<file path="src/rtl/rf_writeback_arbiter_if.sv">
// Writeback bundle: ALU/LSU result handshakes, issue/flush, busy queries and RF write port.
interface rf_writeback_arbiter_if #(
  parameter int ADDR_WIDTH = 5,
  parameter int DATA_WIDTH = 32
);
  logic                  alu_valid;
  logic                  alu_ready;
  logic [ADDR_WIDTH-1:0] alu_rd;
  logic [DATA_WIDTH-1:0] alu_data;
  logic                  lsu_valid;
  logic                  lsu_ready;
  logic [ADDR_WIDTH-1:0] lsu_rd;
  logic [DATA_WIDTH-1:0] lsu_data;
  logic                  issue_en;
  logic [ADDR_WIDTH-1:0] issue_rd;
  logic                  flush;
  logic [ADDR_WIDTH-1:0] rs1_addr;
  logic                  rs1_busy;
  logic [ADDR_WIDTH-1:0] rs2_addr;
  logic                  rs2_busy;
  logic                  rf_wen;
  logic [ADDR_WIDTH-1:0] rf_waddr;
  logic [DATA_WIDTH-1:0] rf_wdata;

  // Arbiter side
  modport slave (
    input  alu_valid, alu_rd, alu_data,
    input  lsu_valid, lsu_rd, lsu_data,
    input  issue_en, issue_rd, flush, rs1_addr, rs2_addr,
    output alu_ready, lsu_ready, rs1_busy, rs2_busy,
    output rf_wen, rf_waddr, rf_wdata
  );

  // Pipeline / register-file side
  modport master (
    output alu_valid, alu_rd, alu_data,
    output lsu_valid, lsu_rd, lsu_data,
    output issue_en, issue_rd, flush, rs1_addr, rs2_addr,
    input  alu_ready, lsu_ready, rs1_busy, rs2_busy,
    input  rf_wen, rf_waddr, rf_wdata
  );
endinterface

</file>
<file path="src/rtl/rf_writeback_arbiter.sv">
// Writeback arbiter: round-robin ALU/LSU onto one registered RF write port,
// plus a per-register busy scoreboard for issue-stage operand stalls.
module rf_writeback_arbiter #(
  parameter int ADDR_WIDTH = 5,
  parameter int DATA_WIDTH = 32
) (
  input logic                    clk,
  input logic                    rst,
  rf_writeback_arbiter_if.slave  wb
);
  localparam int NREG = 2**ADDR_WIDTH;

  typedef enum logic {PRIO_LSU, PRIO_ALU} prio_e;

  prio_e                 prio_q, prio_d;
  logic [NREG-1:0]       busy_q, busy_d;
  logic                  wen_q, wen_d;
  logic [ADDR_WIDTH-1:0] waddr_q, waddr_d;
  logic [DATA_WIDTH-1:0] wdata_q, wdata_d;
  logic                  accept_open;
  logic                  grant_alu, grant_lsu;

  // Grant selection and priority rotation; only a contested grant flips priority
  always_comb begin
    accept_open = !rst && !wb.flush;
    grant_alu   = accept_open && wb.alu_valid && (!wb.lsu_valid || prio_q == PRIO_ALU);
    grant_lsu   = accept_open && wb.lsu_valid && (!wb.alu_valid || prio_q == PRIO_LSU);
    prio_d      = prio_q;
    if (grant_alu && wb.lsu_valid) begin
      prio_d = PRIO_LSU;
    end else if (grant_lsu && wb.alu_valid) begin
      prio_d = PRIO_ALU;
    end
  end

  // Next output write; rd==0 is accepted but never enables the RF write
  always_comb begin
    wen_d   = 1'b0;
    waddr_d = waddr_q;
    wdata_d = wdata_q;
    if (grant_alu) begin
      wen_d   = |wb.alu_rd;
      waddr_d = wb.alu_rd;
      wdata_d = wb.alu_data;
    end else if (grant_lsu) begin
      wen_d   = |wb.lsu_rd;
      waddr_d = wb.lsu_rd;
      wdata_d = wb.lsu_data;
    end
  end

  // Scoreboard next state: clear on commit, then set on issue so a same-edge set wins
  always_comb begin
    busy_d = busy_q;
    if (wen_q) begin
      busy_d[waddr_q] = 1'b0;
    end
    if (wb.issue_en && !wb.flush && (wb.issue_rd != '0)) begin
      busy_d[wb.issue_rd] = 1'b1;
    end
    if (wb.flush) begin
      busy_d = '0;
    end
    busy_d[0] = 1'b0;
  end

  // State registers
  always_ff @(posedge clk) begin
    if (rst) begin
      prio_q  <= PRIO_LSU;
      busy_q  <= '0;
      wen_q   <= 1'b0;
      waddr_q <= '0;
      wdata_q <= '0;
    end else begin
      prio_q  <= prio_d;
      busy_q  <= busy_d;
      wen_q   <= wen_d;
      waddr_q <= waddr_d;
      wdata_q <= wdata_d;
    end
  end

  assign wb.alu_ready = grant_alu;
  assign wb.lsu_ready = grant_lsu;
  assign wb.rs1_busy  = busy_q[wb.rs1_addr];
  assign wb.rs2_busy  = busy_q[wb.rs2_addr];
  assign wb.rf_wen    = wen_q;
  assign wb.rf_waddr  = waddr_q;
  assign wb.rf_wdata  = wdata_q;
endmodule

</file>
<file path="src/flat_wrapper.sv">
// flat-port wrapper written by rule: the top's interface ports become plain ports
module rf_writeback_arbiter_flat 
#(
  parameter int ADDR_WIDTH = 5,
  parameter int DATA_WIDTH = 32
)
  (clk, rst, wb_alu_valid, wb_alu_rd, wb_alu_data, wb_lsu_valid, wb_lsu_rd, wb_lsu_data, wb_issue_en, wb_issue_rd, wb_flush, wb_rs1_addr, wb_rs2_addr, wb_alu_ready, wb_lsu_ready, wb_rs1_busy, wb_rs2_busy, wb_rf_wen, wb_rf_waddr, wb_rf_wdata);
  rf_writeback_arbiter_if #(.ADDR_WIDTH(ADDR_WIDTH), .DATA_WIDTH(DATA_WIDTH)) wb_i ();
  input logic clk;
  input logic rst;
  input wire logic [$bits(wb_i.alu_valid)-1:0] wb_alu_valid;
  input wire logic [$bits(wb_i.alu_rd)-1:0] wb_alu_rd;
  input wire logic [$bits(wb_i.alu_data)-1:0] wb_alu_data;
  input wire logic [$bits(wb_i.lsu_valid)-1:0] wb_lsu_valid;
  input wire logic [$bits(wb_i.lsu_rd)-1:0] wb_lsu_rd;
  input wire logic [$bits(wb_i.lsu_data)-1:0] wb_lsu_data;
  input wire logic [$bits(wb_i.issue_en)-1:0] wb_issue_en;
  input wire logic [$bits(wb_i.issue_rd)-1:0] wb_issue_rd;
  input wire logic [$bits(wb_i.flush)-1:0] wb_flush;
  input wire logic [$bits(wb_i.rs1_addr)-1:0] wb_rs1_addr;
  input wire logic [$bits(wb_i.rs2_addr)-1:0] wb_rs2_addr;
  output wire logic [$bits(wb_i.alu_ready)-1:0] wb_alu_ready;
  output wire logic [$bits(wb_i.lsu_ready)-1:0] wb_lsu_ready;
  output wire logic [$bits(wb_i.rs1_busy)-1:0] wb_rs1_busy;
  output wire logic [$bits(wb_i.rs2_busy)-1:0] wb_rs2_busy;
  output wire logic [$bits(wb_i.rf_wen)-1:0] wb_rf_wen;
  output wire logic [$bits(wb_i.rf_waddr)-1:0] wb_rf_waddr;
  output wire logic [$bits(wb_i.rf_wdata)-1:0] wb_rf_wdata;
  assign wb_i.alu_valid = wb_alu_valid;
  assign wb_i.alu_rd = wb_alu_rd;
  assign wb_i.alu_data = wb_alu_data;
  assign wb_i.lsu_valid = wb_lsu_valid;
  assign wb_i.lsu_rd = wb_lsu_rd;
  assign wb_i.lsu_data = wb_lsu_data;
  assign wb_i.issue_en = wb_issue_en;
  assign wb_i.issue_rd = wb_issue_rd;
  assign wb_i.flush = wb_flush;
  assign wb_i.rs1_addr = wb_rs1_addr;
  assign wb_i.rs2_addr = wb_rs2_addr;
  assign wb_alu_ready = wb_i.alu_ready;
  assign wb_lsu_ready = wb_i.lsu_ready;
  assign wb_rs1_busy = wb_i.rs1_busy;
  assign wb_rs2_busy = wb_i.rs2_busy;
  assign wb_rf_wen = wb_i.rf_wen;
  assign wb_rf_waddr = wb_i.rf_waddr;
  assign wb_rf_wdata = wb_i.rf_wdata;
  rf_writeback_arbiter #(.ADDR_WIDTH(ADDR_WIDTH), .DATA_WIDTH(DATA_WIDTH)) u_core (.clk(clk), .rst(rst), .wb(wb_i));
endmodule
</file>
<file path="config.mk">
export PLATFORM = ihp-sg13g2
export DESIGN_NAME = rf_writeback_arbiter_flat
export DESIGN_NICKNAME = d
export VERILOG_FILES = /design/src/rtl/rf_writeback_arbiter_if.sv /design/src/rtl/rf_writeback_arbiter.sv /design/src/flat_wrapper.sv
export SDC_FILE = /design/constraint.sdc
export NUM_CORES = 1
export LEC_CHECK = 0
export BUFFER_PORTS_ARGS = -buffer_cell sg13g2_buf_4
export CAP_MARGIN = 10
export CORE_UTILIZATION = 40
export DETAILED_ROUTE_END_ITERATION = 6
export PLACE_DENSITY = 0.62
export SYNTH_ARGS = -nofsm -noshare
export SYNTH_HDL_FRONTEND = slang
export SYNTH_SLANG_ARGS = --single-unit
</file>
<file path="constraint.sdc">
create_clock -name clk -period 1.6 [get_ports clk]
set_clock_uncertainty 0.2 [all_clocks]
set_input_delay 0.08 -clock clk [delete_from_list [all_inputs] [get_ports clk]]
set_output_delay 0.08 -clock clk [all_outputs]
set_load 0.01 [all_outputs]
</file>
<file path="ihp-sg13g2_excerpts/config.mk">
# Some lines of ihp-sg13g2/config.mk
# The design's config.mk overrides what is set with ?=.
export DONT_USE_CELLS += \
sg13g2_lgcp_1 \
sg13g2_sighold \
sg13g2_slgcp_1 \
sg13g2_dfrbp_2
export MIN_ROUTING_LAYER    ?= Metal2
export MAX_ROUTING_LAYER    ?= Metal5
</file>
<file path="ihp-sg13g2_excerpts/tech.lef">
# Some lines of ihp-sg13g2/lef/sg13g2_tech.lef
LAYER Metal2
  TYPE ROUTING ;
  DIRECTION VERTICAL ;
  PITCH 0.48 ;
  WIDTH 0.20 ;
END Metal2
LAYER Metal3
  TYPE ROUTING ;
  DIRECTION HORIZONTAL ;
  PITCH 0.42 ;
  WIDTH 0.20 ;
END Metal3
LAYER Metal4
  TYPE ROUTING ;
  DIRECTION VERTICAL ;
  PITCH 0.48 ;
  WIDTH 0.20 ;
END Metal4
LAYER Metal5
  TYPE ROUTING ;
  DIRECTION HORIZONTAL ;
  PITCH 0.42 ;
  WIDTH 0.20 ;
END Metal5
# Some lines of ihp-sg13g2/lef/sg13g2_stdcell.lef
SITE CoreSite
  CLASS CORE ;
  SIZE 0.48 BY 3.78 ;
END CoreSite
</file>
<file path="ihp-sg13g2_excerpts/setRC.tcl">
# Some lines of ihp-sg13g2/setRC.tcl
# kohm/um and pF/um, for estimates until the routed wires are extracted.
set_layer_rc -layer Metal2 -resistance 2.53519E-03 -capacitance 1.69121E-04
set_layer_rc -layer Metal3 -resistance 1.54329E-03 -capacitance 1.82832E-04
set_layer_rc -layer Metal4 -resistance 6.31424E-04 -capacitance 1.66454E-04
set_layer_rc -layer Metal5 -resistance 6.84051E-04 -capacitance 8.57431E-05
set_wire_rc -signal -resistance 2.07259E-03 -capacitance 1.73072E-04
set_wire_rc -clock -resistance 2.48603E-03 -capacitance 1.44812E-04
</file>
<file path="ihp-sg13g2_excerpts/cells.lib">
/* Excerpt of the cell library that the flow read, with its values unchanged. It holds, for a
   selection of cell families, the type with the most instances after synthesis of the first run. It
   also covers part of the worst setup path after layout of the first run. Delay tables are given
   for some arcs of that path, cut to the rows and columns near its slews and loads. Everything else
   is left out. */
/* ihp-sg13g2/lib/sg13g2_stdcell_typ_1p20V_25C.lib */
library (sg13g2_stdcell_typ_1p20V_25C) {
  delay_model : table_lookup;
  capacitive_load_unit (1,pf);
  leakage_power_unit : "1pW";
  time_unit : "1ns";
  voltage_unit : "1V";
  nom_temperature : 25;
  nom_voltage : 1.2;
  operating_conditions (sg13g2_stdcell_typ_1p20V_25C) {
    process : 1;
    temperature : 25;
    voltage : 1.2;
  }
  lu_table_template (TIMING_DELAY_7x7ds1) {
    variable_1 : input_net_transition;
    variable_2 : total_output_net_capacitance;
  }
  cell (sg13g2_a21oi_1) {
    area : 9.072;
    pin (Y) {
      direction : "output";
      function : "!((A1*A2)+B1)";
      timing () {
        related_pin : "A1";
        timing_sense : negative_unate;
        timing_type : combinational;
        cell_rise (TIMING_DELAY_7x7ds1) {
          index_1 ("0.0186, 0.0966");
          index_2 ("0.001, 0.0234, 0.039");
          values ( \
            "0.0469102, 0.178703, 0.268736", \
            "0.0726478, 0.211162, 0.301619" \
          );
        }
      }
    }
    pin (A1) {
      direction : "input";
      capacitance : 0.00301392;
    }
    pin (A2) {
      direction : "input";
      capacitance : 0.00304949;
    }
    pin (B1) {
      direction : "input";
      capacitance : 0.00287829;
    }
  }
  cell (sg13g2_dfrbpq_1) {
    area : 48.9888;
    cell_leakage_power : 510.516;
    pin (Q) {
      direction : "output";
      function : "IQ";
    }
    pin (CLK) {
      direction : "input";
      capacitance : 0.00276968;
    }
    pin (D) {
      direction : "input";
      capacitance : 0.00141962;
    }
    pin (RESET_B) {
      direction : "input";
      capacitance : 0.00508666;
    }
    ff (IQ,IQN) {
      clear : "RESET_B'";
      clocked_on : "CLK";
      next_state : "D";
    }
  }
  cell (sg13g2_dlygate4sd3_1) {
    area : 16.3296;
    pin (X) {
      direction : "output";
      function : "A";
      timing () {
        related_pin : "A";
        timing_sense : positive_unate;
        timing_type : combinational;
        cell_rise (TIMING_DELAY_7x7ds1) {
          index_1 ("0.0186, 0.0966");
          index_2 ("0.001, 0.0234");
          values ( \
            "0.345051, 0.422955", \
            "0.385669, 0.463611" \
          );
        }
      }
    }
    pin (A) {
      direction : "input";
      capacitance : 0.00150175;
    }
  }
  cell (sg13g2_mux2_1) {
    area : 18.144;
    cell_leakage_power : 246.339;
    pin (X) {
      direction : "output";
      function : "(!S*A0)+(S*A1)";
    }
    pin (A0) {
      direction : "input";
      capacitance : 0.00278055;
    }
    pin (A1) {
      direction : "input";
      capacitance : 0.00288461;
    }
    pin (S) {
      direction : "input";
      capacitance : 0.00505031;
    }
  }
  cell (sg13g2_nand2_1) {
    area : 7.2576;
    pin (Y) {
      direction : "output";
      function : "!(A*B)";
      timing () {
        related_pin : "A";
        timing_sense : negative_unate;
        timing_type : combinational;
        cell_fall (TIMING_DELAY_7x7ds1) {
          index_1 ("0.174, 0.3294, 0.6408");
          index_2 ("0.001, 0.0234");
          values ( \
            "0.0657727, 0.201198", \
            "0.083334, 0.257155", \
            "0.108238, 0.339725" \
          );
        }
      }
    }
    pin (A) {
      direction : "input";
      capacitance : 0.00288593;
    }
    pin (B) {
      direction : "input";
      capacitance : 0.00297812;
    }
  }
  cell (sg13g2_nor2_1) {
    area : 7.2576;
    cell_leakage_power : 82.9235;
    pin (Y) {
      direction : "output";
      function : "!(A+B)";
    }
    pin (A) {
      direction : "input";
      capacitance : 0.00304068;
    }
    pin (B) {
      direction : "input";
      capacitance : 0.00291906;
    }
  }
  cell (sg13g2_nor2b_1) {
    area : 9.072;
    pin (Y) {
      direction : "output";
      function : "!(A+!B_N)";
      timing () {
        related_pin : "B_N";
        timing_sense : positive_unate;
        timing_type : combinational;
        cell_rise (TIMING_DELAY_7x7ds1) {
          index_1 ("0.0186, 0.0966");
          index_2 ("0.039, 0.0648, 0.108");
          values ( \
            "0.292994, 0.441362, 0.689935", \
            "0.327056, 0.475574, 0.724119" \
          );
        }
      }
    }
    pin (A) {
      direction : "input";
      capacitance : 0.00292348;
    }
    pin (B_N) {
      direction : "input";
      capacitance : 0.00226593;
    }
  }
}
</file>
* After elaboration in Yosys (flattened, before gate mapping)
Cells that the tools add are included.
** Word-level totals
- Logic and storage cells :: 55
- Output and inout port bits :: 42
- Register bits after elaboration :: 71
** Operators by class
- $lt $le $gt $ge :: 6
- Reductions and logical operators :: 23
- Bitwise logic cells :: 4
- Multiplexer cells :: 16
** Operator list (count)
- two-way mux 32 bit :: 4
- AND 32 bit :: 1
- NOT 32 bit :: 1
- OR 32 bit :: 1
- less-than comparator 5 x 6 -> 1 bit (second input constant) :: 4
- logical AND 1 bit :: 11
- binary-select mux 1 bit (select 5 bit) :: 2
- demux 1 bit (select 5 bit) :: 2
- >= comparator 5 x 1 -> 1 bit (second input constant) :: 2
- two-way mux 5 bit :: 2
- OR reduction 5 bit :: 2
- two-way mux 1 bit :: 6
- nonzero test 5 bit :: 1
- zero test 1 bit :: 4
- OR reduction 2 bit :: 2
- logical OR 1 bit :: 2
- nonzero test 2 bit :: 1
- NOT 1 bit :: 1

* Longest topological paths before layout
Gate-level depths: netlist of the first run.
- Depth in word-level cells :: 9
- Gate-level depth with buffers :: 8
- Gate-level depth less buffers :: 5

* Least setup slack after synthesis of the first run
No wires, ideal clock.
- Path type :: register to register
- Start point :: register u_core.prio_q
- End point :: register u_core.wdata_q[23], in the netlist u_core.wb.rf_wdata[23]
- Buffers on the path :: 3
- Slack :: 467 ps
- Setup time :: 128 ps
- Stages on the path, launching flop included :: 9
- Arrival time :: 806 ps
- Data required time :: 1272 ps
- Path through :: dfrbpq_1 nand2b_1 nand3_1 buf_4 buf_16 buf_16 mux2_1 nor2_2 nor3_2
** On the way
- Cells in the longest elaborated chain, start to end :: 4
** Ends and longest elaborated chain
- from (decl) :: line rf_writeback_arbiter.sv:15 : prio_e prio_q, prio_d;
- from (signal assigned) :: line rf_writeback_arbiter.sv:76 : prio_q <= prio_d;
- NOT 1 bit :: line rf_writeback_arbiter.sv:27 : grant_lsu = accept_open && wb.lsu_valid && (!wb.alu_valid || prio_q == PRIO_LSU);
- logical OR 1 bit :: line rf_writeback_arbiter.sv:27
- logical AND 1 bit :: line rf_writeback_arbiter.sv:27
- nonzero test 2 bit (no source line)
- to (signal assigned) :: line rf_writeback_arbiter.sv:80 : wdata_q <= wdata_d;
- to (decl) :: line rf_writeback_arbiter.sv:19 : logic [DATA_WIDTH-1:0] wdata_q, wdata_d;
Parallel ways exist; a longest one is shown, timed or not.
A chain may end at the register's enable or synchronous reset.

* Final worst setup path of the first run
- Start point :: input port wb_issue_rd[0]
- End point :: register u_core.busy_q[1]
** On the way
- Cells in the longest elaborated chain, start to end :: 6
** Ends and longest elaborated chain
- from (decl) :: line flat_wrapper.sv:18 : input wire logic [$bits(wb_i.issue_rd)-1:0] wb_issue_rd;
- less-than comparator 5 x 6 -> 1 bit (implied by the code) / >= comparator 5 x 1 -> 1 bit (equally long branches) :: line rf_writeback_arbiter.sv:59 : busy_d[wb.issue_rd] = 1'b1;
- logical AND 1 bit (implied by the code) :: line rf_writeback_arbiter.sv:59
- two-way mux 1 bit (implied by the code) :: line rf_writeback_arbiter.sv:59
- demux 1 bit (select 5 bit) :: line rf_writeback_arbiter.sv:59
- OR 32 bit (no source line)
- two-way mux 32 bit * :: line rf_writeback_arbiter.sv:58 : if (wb.issue_en && !wb.flush && (wb.issue_rd != '0)) begin
- to (signal assigned) :: line rf_writeback_arbiter.sv:77 : busy_q <= busy_d;
- to (decl) :: line rf_writeback_arbiter.sv:16 : logic [NREG-1:0] busy_q, busy_d;
Mark *: on every way between the ends. The rest lies on a longest branch, timed or not.

* Cells and area after synthesis of the first run, for the excerpt's cell types
** Instances and area
- nor2_1 :: count 89, total area 645.9 um^2
- dfrbpq_1 :: count 70, total area 3429.2 um^2
- mux2_1 :: count 46, total area 834.6 um^2
- nand2_1 :: count 24, total area 174.2 um^2
- a21oi_1 :: count 19, total area 172.4 um^2
- nor2b_1 :: count 7, total area 63.5 um^2
- types not in the excerpt (25) :: count 193, total area 2461.6 um^2
- all cells :: count 448, total area 7781.4 um^2

* Worst setup path after layout of the first run, arc by arc
With extracted wires. A load is pins plus wire; the timer also models wire resistance, so a delay can differ from the table's value at that load.
** Start of the path
- Path type :: input to register
- Arrival at the input port :: 0.0800 ns
** Arc by arc
- dlygate4sd3_1 :: pins A -> X, edges rise -> rise, input wire delay 0.0001 ns, input transition 0.0001 ns, fanout 1, load 0.0095 pF, arc delay 0.3651 ns, output arrival 0.4451 ns
- buf_4 :: pins A -> X, edges rise -> rise, input wire delay 0.0002 ns, input transition 0.0580 ns, fanout 4, load 0.0131 pF, arc delay 0.1018 ns, output arrival 0.5472 ns
- nor2b_1 :: pins B_N -> Y, edges rise -> rise, input wire delay 0.0001 ns, input transition 0.0316 ns, fanout 8, load 0.0493 pF, arc delay 0.3574 ns, output arrival 0.9046 ns
- nand2_1 :: pins A -> Y, edges rise -> fall, input wire delay 0.0009 ns, input transition 0.4128 ns, fanout 1, load 0.0026 pF, arc delay 0.1036 ns, output arrival 1.0091 ns
- dlygate4sd3_1 :: pins A -> X, edges fall -> fall, input wire delay 0.0000 ns, input transition 0.0837 ns, fanout 1, load 0.0046 pF, arc delay 0.4074 ns, output arrival 1.4165 ns
- a21oi_1 :: pins A1 -> Y, edges fall -> rise, input wire delay 0.0000 ns, input transition 0.0412 ns, fanout 1, load 0.0019 pF, arc delay 0.0600 ns, output arrival 1.4765 ns
** At the end point
- Arrival time :: 1.4765 ns
- Data required time :: 1.5689 ns
- Slack :: 0.0923 ns

==> results.cfg, run 1 <==
[cells_and_area]
fin_nets = 862
multiInputGateArea_um2 = 3830
antenna_cells = 0
layout-drive-gt1-share_pct = 23.5
syn2layout_area_growth_pct = 58.7
fill_cells = 879
fin_cells = 775
final_common_cell = buf_4
regArea_um2 = 3430
utilization_pct = 65.2
final_cell_mix = 137 x buf_4, 89 x nor2_1, 89 x dlygate4sd3_1, 70 x dfrbpq_1, 70 x tiehi

[timing]
setup_slack_ns = 0.0923
worst_slew_margin_rel_pct = 81.2
holdWs_ns = -0.000328
post-route-period-util_pct = 94.2
worst_pin_slew_ns = 0.470
rsz0062_at_grt = no
drv_fanout = 1
min_period_ns = 1.51
finalHoldViolations = 1
fmax_mhz = 663
tns_ns = 0
setup_viol = 0
slew_violations = 0

[critical_path]
rr_worst_depth = 7
reg2reg_slack_ns = 0.16
crit_top_cell = dlygate4sd3_1
worstPathMaxFanout = 8
max_stage_delay_ns = 0.41
crit_start = wb_issue_rd[0]
critPathLaunchType = primary input
rr_startpoint = u_core.prio_q
cp.arrival_ns = 1.48
crit_chain = dlygate4sd3_1 > buf_4 > nor2b_1 > nand2_1 > dlygate4sd3_1 > a21oi_1
critPathKind = primary input to register
cp_slowest_cell = dlygate4sd3_1
r2r-end = u_core.wb.rf_wdata[8]
cp-end-kind = register
cp.required_ns = 1.57

[synthesis]
synth_compound_area_share_pct = 7.34
synth_comb_area_leader = simple AND/OR/NAND/NOR gates
synthesis.area_um2 = 7780
syn_inst = 448
yosys_most_used_dff = dfrbpq_1
synth.avg_cell_area_um2 = 17.4
ys_warn_count = 1
yosys.area_share.xor_xnor_pct = 0.187
synthMuxAreaShare_pct = 17.1
ys_seq_elements = 70
synth_cell_types = 31
synth_simple_gate_area_share_pct = 24.4
seq_area_frac_synth_pct = 44.1

[worst_hold_path]
hold_end = u_core.busy_q[3]
holdPathStages = 6
hold_path_class = primary input to register
min_from = wb_flush

[clock_tree]
clk_pin_slew_ns = 0.03
cts-root-buf = buf_8
clk_latency_ns = 0.30
numCtsBuffers = 17
htreeDepth = 4
cts_tree = done
postCtsSetupBuffers = 0
cts_buffer_depth = 2
clkSinkCount = 70

[detailed_routing]
first_pass_iters = 4
vias = 4237
drtAntennaViolNets = 0
post_drt_wl_per_cell_um = 27.0
drc = 0
drt-initial-drc-count = 201
drt_wl_total_um = 21000
viasPerCell = 5.47

[grt]
grt_pass1_vias = 4604
antenna_found_initial = 0
grt_overflow = 0
grt_usage_pct = 9.44
grt_max_degree = 17
grt_pass1_wl_um = 32100

[place]
place_ws_ns = 0.204
io_buffers = 136
hpwl_um = 15100
gp_congestion = 0.584
dp.cells = 658

[floorplan]
die-area_um2 = 30400
start_util_pct = 41.1
fp-row-count = 36
die_h_um = 174
ios = 137
die_w_um = 174
core_area_um2 = 18900
taps = 0

[pwr]
cellLeakagePower_nw = 533
p_per_area_nw_per_um2 = 428
peakVddDrop_v = 0.00422

[job]
maxCapViolations = 0

[run_status]
violations = hold timing, fanout limit
status = finished, violations left
[cell families (layout without fill, tap and decap cells)]
family,count (synthesis),in the layout
and+or+nand+nor,217,217
xor gates and xnor gates,1,1
buffers and inverters,41,299
muxes,59,59
DFF,70,70
AOI/OAI and AO/OA,59,59
other,1,70
[registers in the layout, summed over array words and instances, names as in the netlist]
register            cells
u_core.wb.rf_waddr      5
u_core.wb.rf_wdata     32
u_core.busy_q          31
u_core.prio_q           1
u_core.wb.rf_wen        1
[worst max path at each step]
stage | endpoint | slack [ns] | cells after the start
after floorplan | u_core.wb.rf_wdata[23] | 0.47 | 8
after detailed placement | u_core.wb.rf_wdata[26] | 0.20 | 7
after global placement | u_core.wb.rf_wdata[5] | 0.27 | 7
after global routing | u_core.busy_q[8] | 0.03 | 7
final | u_core.busy_q[1] | 0.09 | 6
after CTS | u_core.wb.rf_wen | 0.03 | 7
[per-stage QoR]
stage | cell area [um^2] | power (mW)
2_1_floorplan | 8280 | 2.77
3_5_place_dp | 10100 | 3.02
4_1_cts | 12400 | 5.30
3_3_place_gp | 10100 | 3.02
5_1_grt | 12300 | 5.44
6_report | 12300 | 5.29
[cells in the mapped netlist (2+ instances only)]
| master | instances | area, um^2 |
|---|---|---|
| a21oi_1 | 19 | 172 |
| a221oi_1 | 2 | 29.0 |
| a22oi_1 | 14 | 152 |
| and2_1 | 2 | 18.1 |
| buf_1 | 15 | 109 |
| buf_16 | 2 | 90.7 |
| buf_2 | 5 | 45.4 |
| buf_4 | 8 | 116 |
| buf_8 | 6 | 142 |
| dfrbpq_1 | 70 | 3430 |
| inv_1 | 5 | 27.2 |
| mux2_1 | 46 | 835 |
| mux4_1 | 13 | 495 |
| nand2_1 | 24 | 174 |
| nand2b_1 | 20 | 181 |
| nand3_1 | 8 | 72.6 |
| nand3b_1 | 5 | 63.5 |
| nand4_1 | 2 | 21.8 |
| nor2_1 | 89 | 646 |
| nor2_2 | 11 | 120 |
| nor2b_1 | 7 | 63.5 |
| nor3_1 | 33 | 299 |
| nor3_2 | 11 | 180 |
| o21ai_1 | 24 | 218 |
[final cells by class]
| class | instances | share of cell area (%) |
|---|---|---|
| Clock buffer | 17 | 6.07 |
| Timing Repair Buffer | 267 | 30.4 |
| Sequential cell | 70 | 27.8 |
| Clock inverter | 10 | 0.441 |
| Multi-Input combinational cell | 336 | 31.0 |
| Inverter | 5 | 0.220 |
| Tie cell | 70 | 4.11 |
[routing by layer]
layer   track usage (%)  wire, um
Metal4            0.267       632
Metal5                0         0
Metal3             14.2      8900
Metal2             24.5     11400
[power breakdown]
group,switching (mW),internal (mW)
combinational,0.259,0.418
clock,0.622,1.51
sequential,0.0291,2.45
total,0.910,4.38
[critical path: cells and delay by family]
| family | cells | cell delay [ns] |
|---|---|---|
| buf+inv | 3 | 0.88 |
| simple gates | 2 | 0.46 |
| compound gates | 1 | 0.06 |
[what timing repair did]
action | 4_1_cts | 5_1_grt
hold buffers | 91 | 1
endpoints found under the hold margin | 70 | 2
endpoints found under the setup margin | 0 | 4
gates resized for setup | 0 | 3
Power figures use the tool's default switching activity.
==> run 2, diff against run 1 <==
- CORE_UTILIZATION: 40 -> 54
- PLACE_DENSITY: 0.62 -> 0.81
==> results.cfg, run 2 (same netlist as run 1, synthesis figures left out) <==
[critical_path]
reg2reg_slack_ns = 0.03
rr_worst_depth = 7
critPathKind = primary input to register
crit_chain = dlygate4sd3_1 > buf_4 > nor2b_1 > nand2_1 > dlygate4sd3_1 > a21oi_1
cp.arrival_ns = 1.57
cp-end-kind = register
critPathLaunchType = primary input
rr_startpoint = u_core.prio_q
r2r-end = u_core.wb.rf_wdata[1]
cp.required_ns = 1.59
worstPathMaxFanout = 8
cp_slowest_cell = dlygate4sd3_1
max_stage_delay_ns = 0.42
cp_top_family = buffers and inverters
timing.critical_path.buf_inv = 3
crit_top_cell = dlygate4sd3_1

[run_status]
violations = fanout limit
status = finished, violations left

[pwr]
p_int_mw = 3.64
p_clk_share_pct = 28.9
peakVddDrop_v = 0.00580
p_sw_share_pct = 19.4
power_frac_seq_pct = 54.9
p_per_area_nw_per_um2 = 373
power_frac_comb_pct = 16.2
switchingPower_mw = 0.873
cellLeakagePower_nw = 254
p_total_mw = 4.51

[worst_hold_path]
holdPathStages = 5
hold_end = u_core.wb.rf_waddr[4]
hold_path_class = primary input to register
min_from = wb_alu_rd[4]

[cells_and_area]
fin_cells = 777
fill_cells = 394
final_common_cell = buf_4
fin_nets = 864
syn2layout_area_growth_pct = 55.6
final_cell_area_um2 = 12100
largest_register_ffs = 32
antenna_cells = 0
layout-drive-gt1-share_pct = 25.1
final_cell_mix = 138 x buf_4, 86 x dlygate4sd3_1, 84 x nor2_1, 70 x tiehi, 69 x dfrbpq_1

[timing]
finalHoldViolations = 0
setup_viol = 0
holdWs_ns = 0.0765
drv_fanout = 1
worst_pin_slew_ns = 0.413
setup_slack_ns = 0.0173
post-route-period-util_pct = 98.9
min_period_ns = 1.58
worst_slew_margin_rel_pct = 83.5
fmax_mhz = 632
slew_violations = 0

[grt]
metal2_usage_pct = 37.6
grt_usage_pct = 13.9
top_usage_layer = Metal2
grt_max_degree = 17
gr-usage-metal4_pct = 1.70
grt_pass1_wl_um = 36900
grt_use_metal3_pct = 18.8
grt_overflow = 0
antenna_found_initial = 0
grt_pass1_vias = 4867

[floorplan]
die_w_um = 155
fp-row-count = 31
start_util_pct = 55.6
die-area_um2 = 24000
taps = 0
die_h_um = 155
ios = 137
core_area_um2 = 14000

[detailed_routing]
first_pass_iters = 5
post_drt_wl_per_cell_um = 32.5
drc = 0
vias = 4904
viasPerCell = 6.31
drt-initial-drc-count = 534
drtAntennaViolNets = 0
drt_wl_total_um = 25200

[clock_tree]
clkSinkCount = 70
clk_latency_ns = 0.33
htreeDepth = 4
cts-root-buf = buf_4
numCtsBuffers = 17
cts_buffer_depth = 2
cts_tree = done
clk_pin_slew_ns = 0.03

[place]
place_ws_ns = 0.243
gp_congestion = 0.603
hpwl_um = 14300
place_area_um2 = 10100
dp.cells = 656
io_buffers = 136

[job]
maxCapViolations = 0
[run 2: changes by cell type in the layout (fill, tap and decap cells not counted), moves of 3 or more]
cell           before  now
buf_8               1   18
nor2_2             11   16
nor3_2             11   16
buf_16             16    0
nor2_1             89   84
dlygate4sd2_1       1    6
nor3_1             33   28
dlygate4sd3_1      89   86
[run 2: worst min-delay path, cell delays in order]
cell	delay, ns
buf_4	0.07
mux2_1	0.09
dlygate4sd2_1	0.19
nor2_2	0.04
nor3_2	0.05
[run 2: layout make-up]
cell class / instances / area (um^2) / area share (%)
Timing Repair Buffer: 269 / 3810 / 31.5
Sequential cell: 70 / 3430 / 28.3
Multi-Input combinational cell: 336 / 3880 / 32.1
Inverter: 5 / 27.2 / 0.225
Clock inverter: 10 / 54.4 / 0.450
Tie cell: 70 / 508 / 4.20
Clock buffer: 17 / 392 / 3.24
[run 2: power by group through the flow]
stage          Sequential [mW]  Clock (mW)  Combinational, mW
6_report                  2.48        1.30              0.730
5_1_grt                   2.48        1.38              0.770
4_1_cts                   2.47        1.27              0.666
3_5_place_dp              2.49           0              0.525
3_3_place_gp              2.49           0              0.515
2_1_floorplan             2.50           0              0.275
[run 2: worst max-delay path by stage]
stage	startpoint	to	cells past startpoint
global route	wb_issue_rd[0]	u_core.busy_q[1]	6
finish	wb_issue_rd[0]	u_core.busy_q[1]	6
floorplan	u_core.prio_q	u_core.wb.rf_wdata[23]	8
detailed placement	u_core.prio_q	u_core.wb.rf_wdata[6]	7
global placement	u_core.prio_q	u_core.wb.rf_wdata[25]	7
CTS	wb_alu_rd[0]	u_core.wb.rf_wen	7
[run 2: repair_timing]
action                                  4_1_cts  5_1_grt
endpoints found under the setup margin        0       15
setup buffers                                 0        2
endpoints found under the hold margin        70        3
resized for setup                             0       25
hold buffers                                 93        3
[run 2: per-layer routing]
layer	part of all wire (%)	wire length, um	vias up
Metal2	51	12800	2326
Metal3	39	9840	358
Metal1	-	-	2212
Metal4	10	2510	8
Metal5	0.18	45	-
[run 2: metrics by stage]
step	util, %	TNS [ns]
CTS	85.8	0
detailed placement	71.8	0
floorplan	-	0
finish	86.4	0
global placement	71.8	0
global route	86.4	-0.0743
